[config.mk]
export PLATFORM = ihp-sg13g2
export DESIGN_NAME = mem_stage
export DESIGN_NICKNAME = d
export VERILOG_FILES = /design/src/rtl/mem_stage.sv
export SDC_FILE = /design/constraint.sdc
export NUM_CORES = 1
export LEC_CHECK = 0
export BUFFER_PORTS_ARGS = -buffer_cell sg13g2_buf_2
export CAP_MARGIN = 20
export CELL_PAD_IN_SITES_DETAIL_PLACEMENT = 1
export CELL_PAD_IN_SITES_GLOBAL_PLACEMENT = 1
export CORE_UTILIZATION = 37
export CTS_BUF_LIST = sg13g2_buf_8
export DETAILED_ROUTE_END_ITERATION = 6
export PLACE_DENSITY = 0.88
export SYNTH_ARGS = -nofsm -noshare
export SYNTH_HDL_FRONTEND = slang
export SYNTH_SLANG_ARGS = --single-unit
[constraint.sdc]
create_clock -name clk -period 1.6 [get_ports clk]
set_clock_uncertainty 0.2 [all_clocks]
set_input_delay 0.24 -clock clk [delete_from_list [all_inputs] [get_ports clk]]
set_output_delay 0.24 -clock clk [all_outputs]
set_load 0.01 [all_outputs]
[src/rtl/mem_stage.sv]
// Memory-access pipeline stage: drives the data-memory bus, stalls upstream while the bus is busy,
// aborts a stuck access after TIMEOUT_CYC wait cycles. Optional macro MEM_ALIGN_CHECK_EN flags misaligned word accesses.
module mem_stage #(
    parameter int TIMEOUT_CYC = 255
) (
    input  logic        clk,
    input  logic        rst_n,
    input  logic        RegWriteM,
    input  logic        MemtoRegM,
    input  logic        MemWriteM,
    input  logic        MemWriteSBM,
    input  logic [31:0] ALUOutM,
    input  logic [31:0] WriteDataM,
    input  logic [4:0]  WriteRegM,
    input  logic [31:0] PCPlus4M,
    input  logic        JalM,
    input  logic        sysM,
    input  logic        breakM,
    output logic        dmem_req,
    output logic        dmem_we,
    output logic [3:0]  dmem_be,
    output logic [31:0] dmem_addr,
    output logic [31:0] dmem_wdata,
    input  logic [31:0] dmem_rdata,
    input  logic        dmem_ready,
    output logic        StallM,
    output logic        RegWriteW,
    output logic        MemtoRegW,
    output logic        JalW,
    output logic        sysW,
    output logic        breakW,
    output logic [31:0] ReadDataW,
    output logic [31:0] ALUOutW,
    output logic [4:0]  WriteRegW,
    output logic [31:0] PCPlus4W,
    output logic        bus_err_W,
    output logic        align_err_W
);

    typedef enum logic {
        S_IDLE,
        S_WAIT
    } state_t;

    state_t      stateReg;
    logic [7:0]  countReg;

    logic        isByteStore;
    logic        isWordStore;
    logic        isLoad;
    logic        access;
    logic        misaligned;
    logic        busReq;
    logic        timeoutHit;
    logic        stall;

    // Priority: byte store over word store over load.
    assign isByteStore = MemWriteSBM;
    assign isWordStore = MemWriteM & ~MemWriteSBM;
    assign isLoad      = MemtoRegM & ~MemWriteM & ~MemWriteSBM;
    assign access      = MemtoRegM | MemWriteM | MemWriteSBM;

`ifdef MEM_ALIGN_CHECK_EN
    assign misaligned = (isLoad | isWordStore) & (ALUOutM[1:0] != 2'b00);
`else
    assign misaligned = 1'b0;
`endif

    assign busReq     = access & ~misaligned;
    assign timeoutHit = (stateReg == S_WAIT) & ~dmem_ready
                        & (countReg == 8'(TIMEOUT_CYC - 1));
    assign stall      = busReq & ~dmem_ready & ~timeoutHit;

    // Gated by rst_n so the request drops the instant reset is applied.
    assign dmem_req   = rst_n & busReq;
    assign StallM     = rst_n & stall;
    assign dmem_we    = isByteStore | isWordStore;
    assign dmem_addr  = {ALUOutM[31:2], 2'b00};

    genvar gi;
    generate
        for (gi = 0; gi < 4; gi++) begin : g_lane
            assign dmem_be[gi] = isByteStore ? (ALUOutM[1:0] == 2'(gi)) : 1'b1;
            assign dmem_wdata[8*gi +: 8] = isByteStore ? WriteDataM[7:0]
                                                       : WriteDataM[8*gi +: 8];
        end
    endgenerate

    always_ff @(posedge clk or negedge rst_n) begin
        if (!rst_n) begin
            stateReg    <= S_IDLE;
            countReg    <= 8'd0;
            RegWriteW   <= 1'b0;
            MemtoRegW   <= 1'b0;
            JalW        <= 1'b0;
            sysW        <= 1'b0;
            breakW      <= 1'b0;
            ReadDataW   <= 32'd0;
            ALUOutW     <= 32'd0;
            WriteRegW   <= 5'd0;
            PCPlus4W    <= 32'd0;
            bus_err_W   <= 1'b0;
            align_err_W <= 1'b0;
        end else begin
            case (stateReg)
                S_IDLE: begin
                    if (busReq && !dmem_ready) begin
                        stateReg <= S_WAIT;
                        countReg <= 8'd0;
                    end
                end
                S_WAIT: begin
                    if (dmem_ready || timeoutHit) begin
                        stateReg <= S_IDLE;
                    end else begin
                        countReg <= countReg + 8'd1;
                    end
                end
                default: stateReg <= S_IDLE;
            endcase

            if (timeoutHit || stall) begin
                // Bubble into writeback; a timeout additionally raises the error pulse.
                RegWriteW   <= 1'b0;
                MemtoRegW   <= 1'b0;
                JalW        <= 1'b0;
                sysW        <= 1'b0;
                breakW      <= 1'b0;
                bus_err_W   <= timeoutHit;
                align_err_W <= 1'b0;
            end else begin
                RegWriteW   <= RegWriteM & ~misaligned;
                MemtoRegW   <= MemtoRegM;
                JalW        <= JalM;
                sysW        <= sysM;
                breakW      <= breakM;
                ReadDataW   <= (isLoad && !misaligned) ? dmem_rdata : 32'd0;
                ALUOutW     <= ALUOutM;
                WriteRegW   <= WriteRegM;
                PCPlus4W    <= PCPlus4M;
                bus_err_W   <= 1'b0;
                align_err_W <= misaligned;
            end
        end
    end

endmodule
## After elaboration in Yosys (flattened, before gate mapping)

Cells that the tools add are included.

| operators by class | value |
|---|---|
| muxes and demuxes | 20 |
| add/subtract/negate cells | 1 |
| reduce and logical (&&, ||, !) cells | 6 |
| bitwise gates (word level) | 17 |
| shift operators | 0 |
| $lt $le $gt $ge | 0 |
| divide/modulo/power cells | 0 |
| $mul | 0 |
| eq/ne operators | 6 |

Operators by type and width:

| cell | count |
|---|---|
| 8-bit 2-to-1 mux | 5 |
| 32-bit 2-to-1 mux | 1 |
| 8-bit one-hot mux with 2 select lines | 1 |
| 1-bit 2-to-1 mux | 12 |
| 1-bit AND | 9 |
| 8-bit by 1-bit adder with 8-bit output, second input constant | 1 |
| 8-bit equality test, second input constant | 1 |
| 1-bit inverter | 5 |
| 2-bit equality test, second input constant | 2 |
| 2-bit != test, second input constant | 2 |
| 1-bit bitwise OR | 3 |
| 2-bit by 1-bit equality test with 1-bit output, second input constant | 1 |
| 2-bit logical NOT | 1 |
| 1-bit logical OR | 2 |
| 1-bit one-hot mux with 2 select lines | 1 |
| 2-bit AND reduction | 1 |
| 1-bit logical AND | 1 |
| 1-bit logical NOT | 1 |

| storage, ports and cells | value |
|---|---|
| bits in writable memories | 0 |
| latch bits | 0 |
| register bits | 116 |
| input bits | 143 |
| output and inout bits | 179 |
| word-level logic and storage cells | 62 |
| ROM bits | 0 |
| memories | 0 |

## Longest topological paths before layout

Gate-level depths: netlist of the first run.

| logic depth | value |
|---|---|
| depth in word-level cells | 7 |
| depth in mapped cells | 7 |
| depth with buffers taken out | 4 |

## Worst setup path before layout of the first run

OpenSTA, ideal clock, no wires.

| timing | value |
|---|---|
| path kind | input -> register |
| start point | in dmem_ready |
| end point | reg ALUOutW[3] |
| stages on the path | 7 |
| arrival time | 1.035 ns |
| required time | 1.283 ns |
| slack | 0.247 ns |
| cells stage by stage | buf_8 nand2b_2 nor4_2 nor2_2 buf_8 buf_8 mux2_1 |

| between the ends | value |
|---|---|
| word-level cells in the longest chain between the ends | 6 |
| elaborated cells on any way between the ends | 7 |

RTL lines:

| what | line | RTL |
|---|---|---|
| start: declaration | 25 | `input logic dmem_ready,` |
| 1-bit inverter (*) | 70, 72 |  |
| 1-bit AND | 70 | `assign timeoutHit = (stateReg == S_WAIT) & ~dmem_ready` |
| 1-bit AND | 71 | `& (countReg == 8'(TIMEOUT_CYC - 1));` |
| 1-bit inverter | 72 | `assign stall = busReq & ~dmem_ready & ~timeoutHit;` |
| 1-bit AND | 72 |  |
| 1-bit logical OR (*) | 122 | `if (timeoutHit \|\| stall) begin` |
| end signal: assignment | 138 | `ALUOutW <= ALUOutM;` |
| end: declaration | 33 | `output logic [31:0] ALUOutW,` |

Mark *: on every way between the ends. The rest lies on a longest branch, timed or not.
A chain may end at the register's enable or synchronous reset.

## Final worst setup path of the first run

| timing | value |
|---|---|
| start point | reg countReg[0] |
| end point | out StallM |

| between the ends | value |
|---|---|
| word-level cells in the longest chain between the ends | 5 |

RTL lines:

| what | line | RTL |
|---|---|---|
| start: declaration | 46 | `logic [7:0] countReg;` |
| start signal: assignment | 116 | `countReg <= countReg + 8'd1;` |
| 8-bit equality test | 71 |  |
| 1-bit AND | 71 |  |
| 1-bit inverter | 72 |  |
| 1-bit AND | 72 |  |
| 1-bit AND | 76 | `assign StallM = rst_n & stall;` |
| end: declaration | 26 | `output logic StallM,` |

Every way passes these cells.

==> key figures, run 1 <==
STA
  • Final hold violation count: 0
  • Worst-margin pin slew: 0.267 ns
  • Highest clock rate: 0.647 GHz
  • Fin. max-slew vios: 0
  • Tmin final: 1.55 ns
  • Tcrit/Tclk final: 96.6%
  • Setup TNS: 0 ns
  • RSZ-0062 raised after global routing: yes
  • Max-fanout violation count: 1
  • Slew margin rel.: 89.4%
  • Count of final setup violators: 0

Routing
  • WL final: between 30 and 40 mm
  • Vias per std cell: about 5.6
  • DRT antenna net count: 0
  • Total number of vias: 5562
  • Drt pass-1 iters: 4
  • Initial DRC count: 295
  • Drt drc: 0
  • Drt wl/cell: ~35 um

Logic synthesis
  • Post-synthesis simple-gate area fraction: 10.4%
  • Syn Std Cell Area: between 10000 and 15000 um2
  • Synth Warn #: 1
  • Seq/Total Area, Yosys: 55.7%
  • Mapped Cells: 540
  • Syn avg cell area: roughly 19 um2
  • Seq cells post-synth: 116
  • Xor and xnor area share after synthesis: less than 1%
  • Largest family of logic cells by synthesized area: multiplexers
  • Main synth FF type: dfrbpq_1
  • Compound-Gate Fraction of Synth Area: a little under a tenth
  • Multiplexer share of the synthesized area: 12.8%
  • Netlist cell types: 29

Worst setup path
  • CP Launch Type: flop
  • Crit path max-delay family: simple AND/OR/NAND/NOR gates
  • CP max stage delay: 0.21 ns
  • Critical path class: flop to output port
  • Worst EP required: 1.16 ns
  • Critical Path Most Common Cell: buf_2
  • Slowest cell on the critical path: dfrbpq_2
  • Crit end category: output port
  • Crit-path cells: nand2b_1 -> buf_2 -> nor3_2 -> nand2_2 -> and3_1 -> buf_2
  • Worst path arrival time: around 1.1 ns
  • CP Buf/Inv Count: 2
  • Max FO, Critical Path: 6

Global route
  • Largest net degree at the start of global routing: 17
  • GRT Total Usage: between 10% and 20%
  • GR Overflow Total: 0
  • Initial antenna violation count: 0
  • First-pass GRT wire length: 48.4 mm
  • Vias in the first global route: slightly below 6000

Finish
  • Commonest non-fill, non-tap cell in the layout: buf_2
  • Fillers: 1741
  • Share of layout cells above drive strength 1: 39.1%
  • Footprint of the multi-input gates: 3340 um2
  • Nets: 1132
  • Reg area: 5690 um2
  • Inserted Diodes: 0
  • P&R area growth vs syn: 50.3%
  • Commonest cells after routing, fill and taps aside: buf_2, dfrbpq_1, o21ai_1

Power
  • P_leak: 756 nW
  • Switching power: 1.73 mW
  • PwrDens: 569 nW/um2
  • Clk pwr share: 38.5%
  • Logic gate share of total power: between 10% and 20%
  • Worst VDD drop: 5.81 mV
  • P_int: 7.01 mW
  • Seq pwr share: between 40% and 50%
  • Switch share: 19.8%
  • Design Power: 8.74 mW

Die
  • Die X: 201 um
  • Die ar.: roughly 40000 um2
  • Core area: ~27000 um2
  • Initial core utilization: 37.9%
  • Die height: 201 um
  • I/O pin cnt: 322
  • Num tapcells: 0
  • Placement row count: 43

Clocking
  • CTS Buf Count: 49
  • Clock-pin slew on the worst setup and hold paths: about 0.020 ns
  • CTS Sinks: 116
  • H-tree levels: 5
  • Root buffer cell: buf_8
  • Clk buf depth: 3
  • Skew-Pair Late Insertion Delay: 0.29 ns
  • CTS tree: done

Status
  • Status: finished, violations left
  • Violated checks: max-fanout violations

Flow run
  • Max-cap violations: 0

Place
  • HPWL Detailed: 23.4 mm
  • Final Wtd Congestion: 0.613
  • Port bufs: 318

Min path
  • Hold WC Path Type: input port to flop
-- area by class of cell --
class	instances	area share, %
tie	3	0.142
clock inverter	12	0.426
sequential	116	37.0
inverter	65	2.31
timing repair buffer	470	30.8
clock buffer	49	7.53
multi-input combinational	284	21.7
-- synthesized netlist by cell type (3+ instances only) --
cell,count,share of area [%]
nor3_1,7,0.62
buf_16,6,2.7
nand4_1,3,0.32
nor2_1,37,2.6
buf_8,3,0.69
and2_1,7,0.62
o21ai_1,92,8.2
nand2_1,13,0.92
and3_1,32,4.0
buf_4,4,0.57
dfrbpq_1,116,56
mux2_1,72,13
buf_1,60,4.3
inv_1,65,3.5
a22oi_1,4,0.43
-- final timing paths --
path	to	start	slack, ns	depth (start not counted)
worst max-delay path	StallM	countReg[0]	0.05	6
worst min register to register	ReadDataW[7]	ReadDataW[7]	0.11	2
worst min-delay path	ReadDataW[1]	dmem_rdata[1]	0.03	4
min in group asynchronous	ReadDataW[30]	rst_n	0.15	2
worst max register to register	ALUOutW[19]	countReg[5]	0.11	6
max in group asynchronous	ALUOutW[10]	rst_n	0.58	4
-- power by group through the flow --
stage / logic, mW / clock network [mW] / registers, mW
finish: 1.08 / 3.36 / 4.29
global route: 1.16 / 3.53 / 4.31
CTS: 1.05 / 3.33 / 4.28
detailed placement: 0.928 / 0 / 4.30
global placement: 0.900 / 0 / 4.29
floorplan: 0.410 / 0 / 4.33
-- repair_timing --
action / in CTS / in global routing
pin swaps: 1 / 1
hold endpoints to repair: 76 / 0
gates resized for setup: 1 / 8
endpoints found under the setup margin: 1 / 32
hold buffers: 75 / 0
setup buffers: 3 / 1
-- worst register-to-register path, stage by stage, from the launching register on --
cell and delay [ns]:
dfrbpq_1 0.21, nand4_1 0.19, nor4_2 0.20, nor2_2 0.12, buf_8 0.11, buf_2 0.14, mux2_1 0.19
-- cells by family (layout without fill, tap and decap cells) --
logic type	after synthesis	in the layout
mux	72	72
xor+xnor	2	2
simple gates	110	110
buf+inv	139	596
compound gates	100	100
flops	116	116
other cells	1	3
-- layer usage --
metal | routed length (um) | track usage (%) | vias to the layer above | part of all wire, %
Metal1 | - | - | 2761 | -
Metal2 | 19400 | 29.7 | 2693 | 56
Metal3 | 14100 | 15.7 | 108 | 41
Metal4 | 1040 | 0.354 | 0 | 3.0
Metal5 | 0 | 0 | - | 0
-- metrics by stage --
step | utilization, % | setup WS (ns) | hold slack [ns] | area [um2] | cells
2_1_floorplan | - | 0.247 | 0.101 | 10200 | 542
5_1_grt | 57.0 | -0.0178 | 0.0248 | 15300 | 999
3_5_place_dp | 47.7 | 0.0208 | 0.102 | 12800 | 859
4_1_cts | 56.9 | 0.00194 | 0.00970 | 15300 | 998
3_3_place_gp | 47.7 | 0.0571 | 0.0974 | 12800 | 859
6_report | 57.0 | 0.0540 | 0.0306 | 15300 | 999
-- sequential cells by signal, summed over array words and instances, names as in the netlist --
signal,cells
JalW,1
PCPlus4W,32
countReg,8
stateReg,1
bus_err_W,1
ReadDataW,32
WriteRegW,5
breakW,1
ALUOutW,32
RegWriteW,1
sysW,1
MemtoRegW,1
(Power assumes the default switching activity.)
==> run 2, diff against run 1 <==
- GPL_TIMING_DRIVEN: default -> 0
==> run 2 against run 1 <==
Compared with the run above: the run still ends with max-fanout violations unresolved; sequential cell count unchanged; final area rose by 5.4%; critical path depth grew 1; setup slack got worse by 0.022 ns; die area did not move; via count is 4.9% higher; critical endpoint unchanged.
==> key figures, run 2 (synthesis results as in run 1) <==
Routing
  • WL final: 37.3 mm
  • DRT antenna net count: 0
  • Vias per std cell: 5.54
  • Drt wl/cell: around 35 um
  • Total number of vias: 5835
  • Drt drc: 0
  • Initial DRC count: 373
  • Drt pass-1 iters: 4

Global route
  • Largest net degree at the start of global routing: 17
  • GR Overflow Total: 0
  • Initial antenna violation count: 0
  • First-pass GRT wire length: 52.3 mm
  • Vias in the first global route: 6247
  • GRT Total Usage: 12.0%

Worst setup path
  • Worst EP required: 1.16 ns
  • CP Launch Type: input port
  • Critical Path Most Common Cell: buf_4
  • Worst path arrival time: 1.13 ns
  • Crit end category: output port
  • Crit-path cells: buf_2 -> buf_1 -> buf_4 -> buf_4 -> nor2b_1 -> and3_1 -> buf_8
  • Critical path class: input port to output port
  • Max FO, Critical Path: 8
  • CP max stage delay: 0.16 ns
  • Slowest cell on the critical path: buf_4

Place
  • Final Wtd Congestion: 0.609
  • HPWL Detailed: 24.9 mm
  • Port bufs: 316

Clocking
  • Clk buf depth: 3
  • CTS Buf Count: 49
  • CTS tree: done
  • H-tree levels: 5
  • Skew-Pair Late Insertion Delay: 0.30 ns
  • CTS Sinks: about 120
  • Root buffer cell: buf_8
  • Clock-pin slew on the worst setup and hold paths: approximately 0.02 ns

Finish
  • Largest regs: ALUOutW x32, PCPlus4W x32, ReadDataW x32
  • Final Util: 60.1%
  • Share of layout cells above drive strength 1: around two fifths
  • Commonest cells after routing, fill and taps aside: buf_2, dfrbpq_1, buf_1
  • Reg area: 5690 um2
  • Nets: 1186
  • Commonest non-fill, non-tap cell in the layout: buf_2
  • P&R area growth vs syn: 58.5%
  • Inserted Diodes: 0
  • Footprint of the multi-input gates: 3340 um2
  • Fillers: 1740

Status
  • Status: finished, violations left
  • Violated checks: max-fanout violations

Die
  • Initial core utilization: between 30% and 40%
  • Die ar.: 40400 um2
  • I/O pin cnt: 322
  • Placement row count: between 40 and 50
  • Num tapcells: 0
  • Die height: 201 um
  • Die X: approximately 200 um
  • Core area: 26900 um2

STA
  • Worst-margin pin slew: 0.291 ns
  • Fin. max-slew vios: 0
  • Slew margin rel.: 88.4%
  • Max-fanout violation count: 1
  • RSZ-0062 raised after global routing: yes
  • Tmin final: 1.57 ns
  • Count of final setup violators: 0
  • Highest clock rate: between 0.6 and 0.7 GHz
  • Tcrit/Tclk final: 98.0%
  • Final hold violation count: 0

Flow run
  • Max-cap violations: 0

Min path
  • Hold WC Path Type: input port to flop

Power
  • P_leak: 708 nW
  • Worst VDD drop: 5.09 mV
  • Design Power: 8.91 mW
  • PwrDens: 550 nW/um2
run 2: cell types whose count changed in the layout (fill, tap and decap cells not counted), sizes merged:
cell | previous run | this run
buf | 444 | 497
dlygate4sd3 | 75 | 76
run 2: path summary, 6_finish.rpt:
check / startpoint / endpoint / slack (ns) / cells after the start
worst max register to register: stateReg / ALUOutW[22] / 0.08 / 10
min in group asynchronous: rst_n / stateReg / 0.22 / 3
worst max-delay path: rst_n / StallM / 0.03 / 7
worst min-delay path: MemtoRegM / ReadDataW[0] / 0.02 / 3
max in group asynchronous: rst_n / PCPlus4W[20] / 0.32 / 5
worst min register to register: PCPlus4W[29] / PCPlus4W[29] / 0.11 / 1
run 2: through the flow:
| step | hold slack (ns) | TNS (ns) | instances | setup WS, ns | cell area (um2) |
|---|---|---|---|---|---|
| floorplan | 0.101 | 0 | 542 | 0.247 | 10200 |
| global placement | 0.0873 | -61.64 | 858 | -0.857 | 13100 |
| detailed placement | 0.105 | -42.21 | 909 | -0.654 | 13500 |
| CTS | 0.00511 | 0 | 1050 | 0.00555 | 16000 |
| global route | 0.00718 | -0.320 | 1053 | -0.0639 | 16200 |
| finish | 0.0154 | 0 | 1053 | 0.0324 | 16200 |
run 2: timing repair:
item                       in CTS  in global routing
pin swaps                       3                  6
setup endpoints to repair     114                 92
hold endpoints to repair       75                  0
setup buffers                   4                  3
resized for setup              25                 22
hold buffers                   76                  0
run 2: where the power goes:
| part | internal [mW] | switching, mW |
|---|---|---|
| clock network | 2.26 | 1.14 |
| logic | 0.657 | 0.561 |
| registers | 4.19 | 0.103 |
| total | 7.10 | 1.80 |
run 2: layout make-up:
class                      instances  area share, %
sequential                       116           35.1
timing repair buffer             450           29.0
multi-input combinational        284           20.6
clock buffer                      49           7.14
buffer                            74           5.33
inverter                          65           2.19
clock inverter                    12          0.404
tie                                3          0.135
run 2: routing by layer:
layer	track usage [%]	vias to the layer above	part of all wire, %	routed length, um
Metal4	0.542	0	2.4	879
Metal5	0	-	0	0
Metal3	17.2	109	41	15500
Metal1	-	2868	-	-
Metal2	31.6	2858	56	21000
run 2: worst max-delay path, delay by kind of cell:
family | cells | cell delay, ns
buffers and inverters | 5 | 0.60
and+or+nand+nor | 2 | 0.29
==> run 3, diff against run 2 <==
- RECOVER_POWER: default -> 25
==> run 3 against run 2 <==
Compared with the run above: the flow still finishes with violations (max-fanout violations); clock-buffer cell count is the same; worst hold slack gained 0.00086 ns; setup slack lost 0.0019 ns; power shrank 0.21%; highest routed layer unchanged.
==> key figures, run 3 (synthesis results as in run 1) <==
Status
  • Status: finished, violations left
  • Violated checks: max-fanout violations

Clocking
  • Clk buf depth: 3
  • Skew-Pair Late Insertion Delay: 0.30 ns
  • H-tree levels: 5
  • Clock-pin slew on the worst setup and hold paths: around 0.02 ns
  • CTS Sinks: approximately 120
  • Root buffer cell: buf_8
  • CTS tree: done
  • CTS Buf Count: 49

Place
  • Final Wtd Congestion: a little over 0.6
  • HPWL Detailed: roughly 25 mm
  • # placed instances: about 910
  • Port bufs: 316

Die
  • Initial core utilization: 37.9%
  • Die X: ~200 um
  • I/O pin cnt: 322
  • Placement row count: 43
  • Die height: 201 um
  • Num tapcells: 0
  • Die ar.: 40400 um2
  • Core area: 26900 um2

Routing
  • Total number of vias: 5781
  • Drt pass-1 iters: 4
  • Vias per std cell: 5.49
  • Drt wl/cell: 35.4 um
  • DRT antenna net count: 0
  • Initial DRC count: roughly 330
  • WL final: 37.3 mm
  • Drt drc: 0

Finish
  • Final Util: about three fifths
  • Largest regs: ALUOutW x32, PCPlus4W x32, ReadDataW x32
  • Footprint of the multi-input gates: 3340 um2
  • Reg area: 5690 um2
  • Inserted Diodes: 0
  • Fillers: 1749
  • Nets: ~1200
  • Cell Count, Final, Fillers Out: 1053
  • Share of layout cells above drive strength 1: between 30 and 40%
  • Commonest cells after routing, fill and taps aside: buf_2, buf_1, dfrbpq_1
  • P&R area growth vs syn: 58.0%
  • Commonest non-fill, non-tap cell in the layout: buf_2

STA
  • Fin. max-slew vios: 0
  • Tmin final: 1.57 ns
  • RSZ-0062 raised after global routing: yes
  • Final hold violation count: 0
  • Tcrit/Tclk final: between 90% and 100%
  • Worst-margin pin slew: 0.291 ns
  • Highest clock rate: 0.637 GHz
  • Slew margin rel.: 88.4%
  • Count of final setup violators: 0
  • Max-fanout violation count: 1

Worst setup path
  • Max FO, Critical Path: 8
  • R2R Path Start: countReg[5]
  • CP Launch Type: input port
  • Worst path arrival time: 1.13 ns
  • CP Capture Point: StallM
  • Critical R2R Capture: ALUOutW[22]
  • Critical path class: input port to output port
  • R2R setup slack: 0.08 ns
  • Worst EP required: roughly 1.2 ns
  • Crit end category: output port
  • Reg2Reg Depth: 8
  • CP Launch Point: rst_n

Global route
  • First-pass GRT wire length: 52.3 mm
  • Largest net degree at the start of global routing: 17
  • Initial antenna violation count: 0
  • GR Overflow Total: 0
  • Vias in the first global route: 6247
  • GRT Total Usage: 12.0%

Power
  • Worst VDD drop: slightly above 5 mV
  • PwrDens: 551 nW/um2
  • P_leak: between 700 and 800 nW
  • Design Power: 8.89 mW

Min path
  • Hold WC Path Type: input port to flop
  • Hold wc startpoint: MemtoRegM

Flow run
  • Max-cap violations: 0
run 3: cell count changes in the layout (fill, tap and decap cells not counted):
| cell | previous run | this run |
|---|---|---|
| buf_1 | 97 | 123 |
| buf_2 | 323 | 297 |
run 3: repair_timing:
item / CTS / global route
endpoints found under the setup margin: 114 / 92
setup buffers: 4 / 3
hold buffers: 76 / 0
gates resized for setup: 25 / 22
endpoints found under the hold margin: 75 / 0
pin swaps: 3 / 6
cloned: 0 / 0
run 3: stage by stage:
stage	setup slack [ns]	hold WS [ns]	TNS, ns	instance area [um2]
after floorplan	0.247	0.101	0	10200
after global placement	-0.857	0.0873	-61.64	13100
after detailed placement	-0.654	0.105	-42.21	13500
after CTS	0.00555	0.00511	0	16000
after global routing	-0.0639	0.00718	-0.320	16100
final	0.0305	0.0163	0	16100
run 3: how the worst min path moves through the flow:
stage                               end  slack (ns)  cells after the start
final                      ReadDataW[0]        0.02                      3
after global routing        countReg[5]       0.007                      4
after CTS                   countReg[5]       0.005                      4
after floorplan           ReadDataW[31]        0.10                      2
after detailed placement  ReadDataW[31]        0.11                      2
after global placement    ReadDataW[31]        0.09                      2
run 3: routing by layer:
metal,up-vias,track usage (%),wire length (um)
Metal5,-,0,0
Metal4,0,0.542,1170
Metal1,2867,-,-
Metal3,104,17.2,15400
Metal2,2810,31.6,20700
run 3: final cells by class:
type	count	area share, %
multi-input cells	284	20.7
tie cells	3	0.135
repair buffers	450	28.8
clock buffers	49	7.16
clock inverters	12	0.405
plain buffers	74	5.34
inverters	65	2.19
flip-flops and latches	116	35.3
run 3: power by group:
group | total, mW | internal [mW] | switching, mW
clock network | 3.39 | 2.26 | 1.13
logic | 1.21 | 0.649 | 0.559
registers | 4.29 | 4.19 | 0.102
total | 8.89 | 7.09 | 1.79
run 3: worst max-delay path, stage by stage:
cell,delay [ns]
buf_2,0.07
buf_1,0.14
buf_4,0.16
buf_4,0.14
nor2b_1,0.13
and3_1,0.16
buf_8,0.09
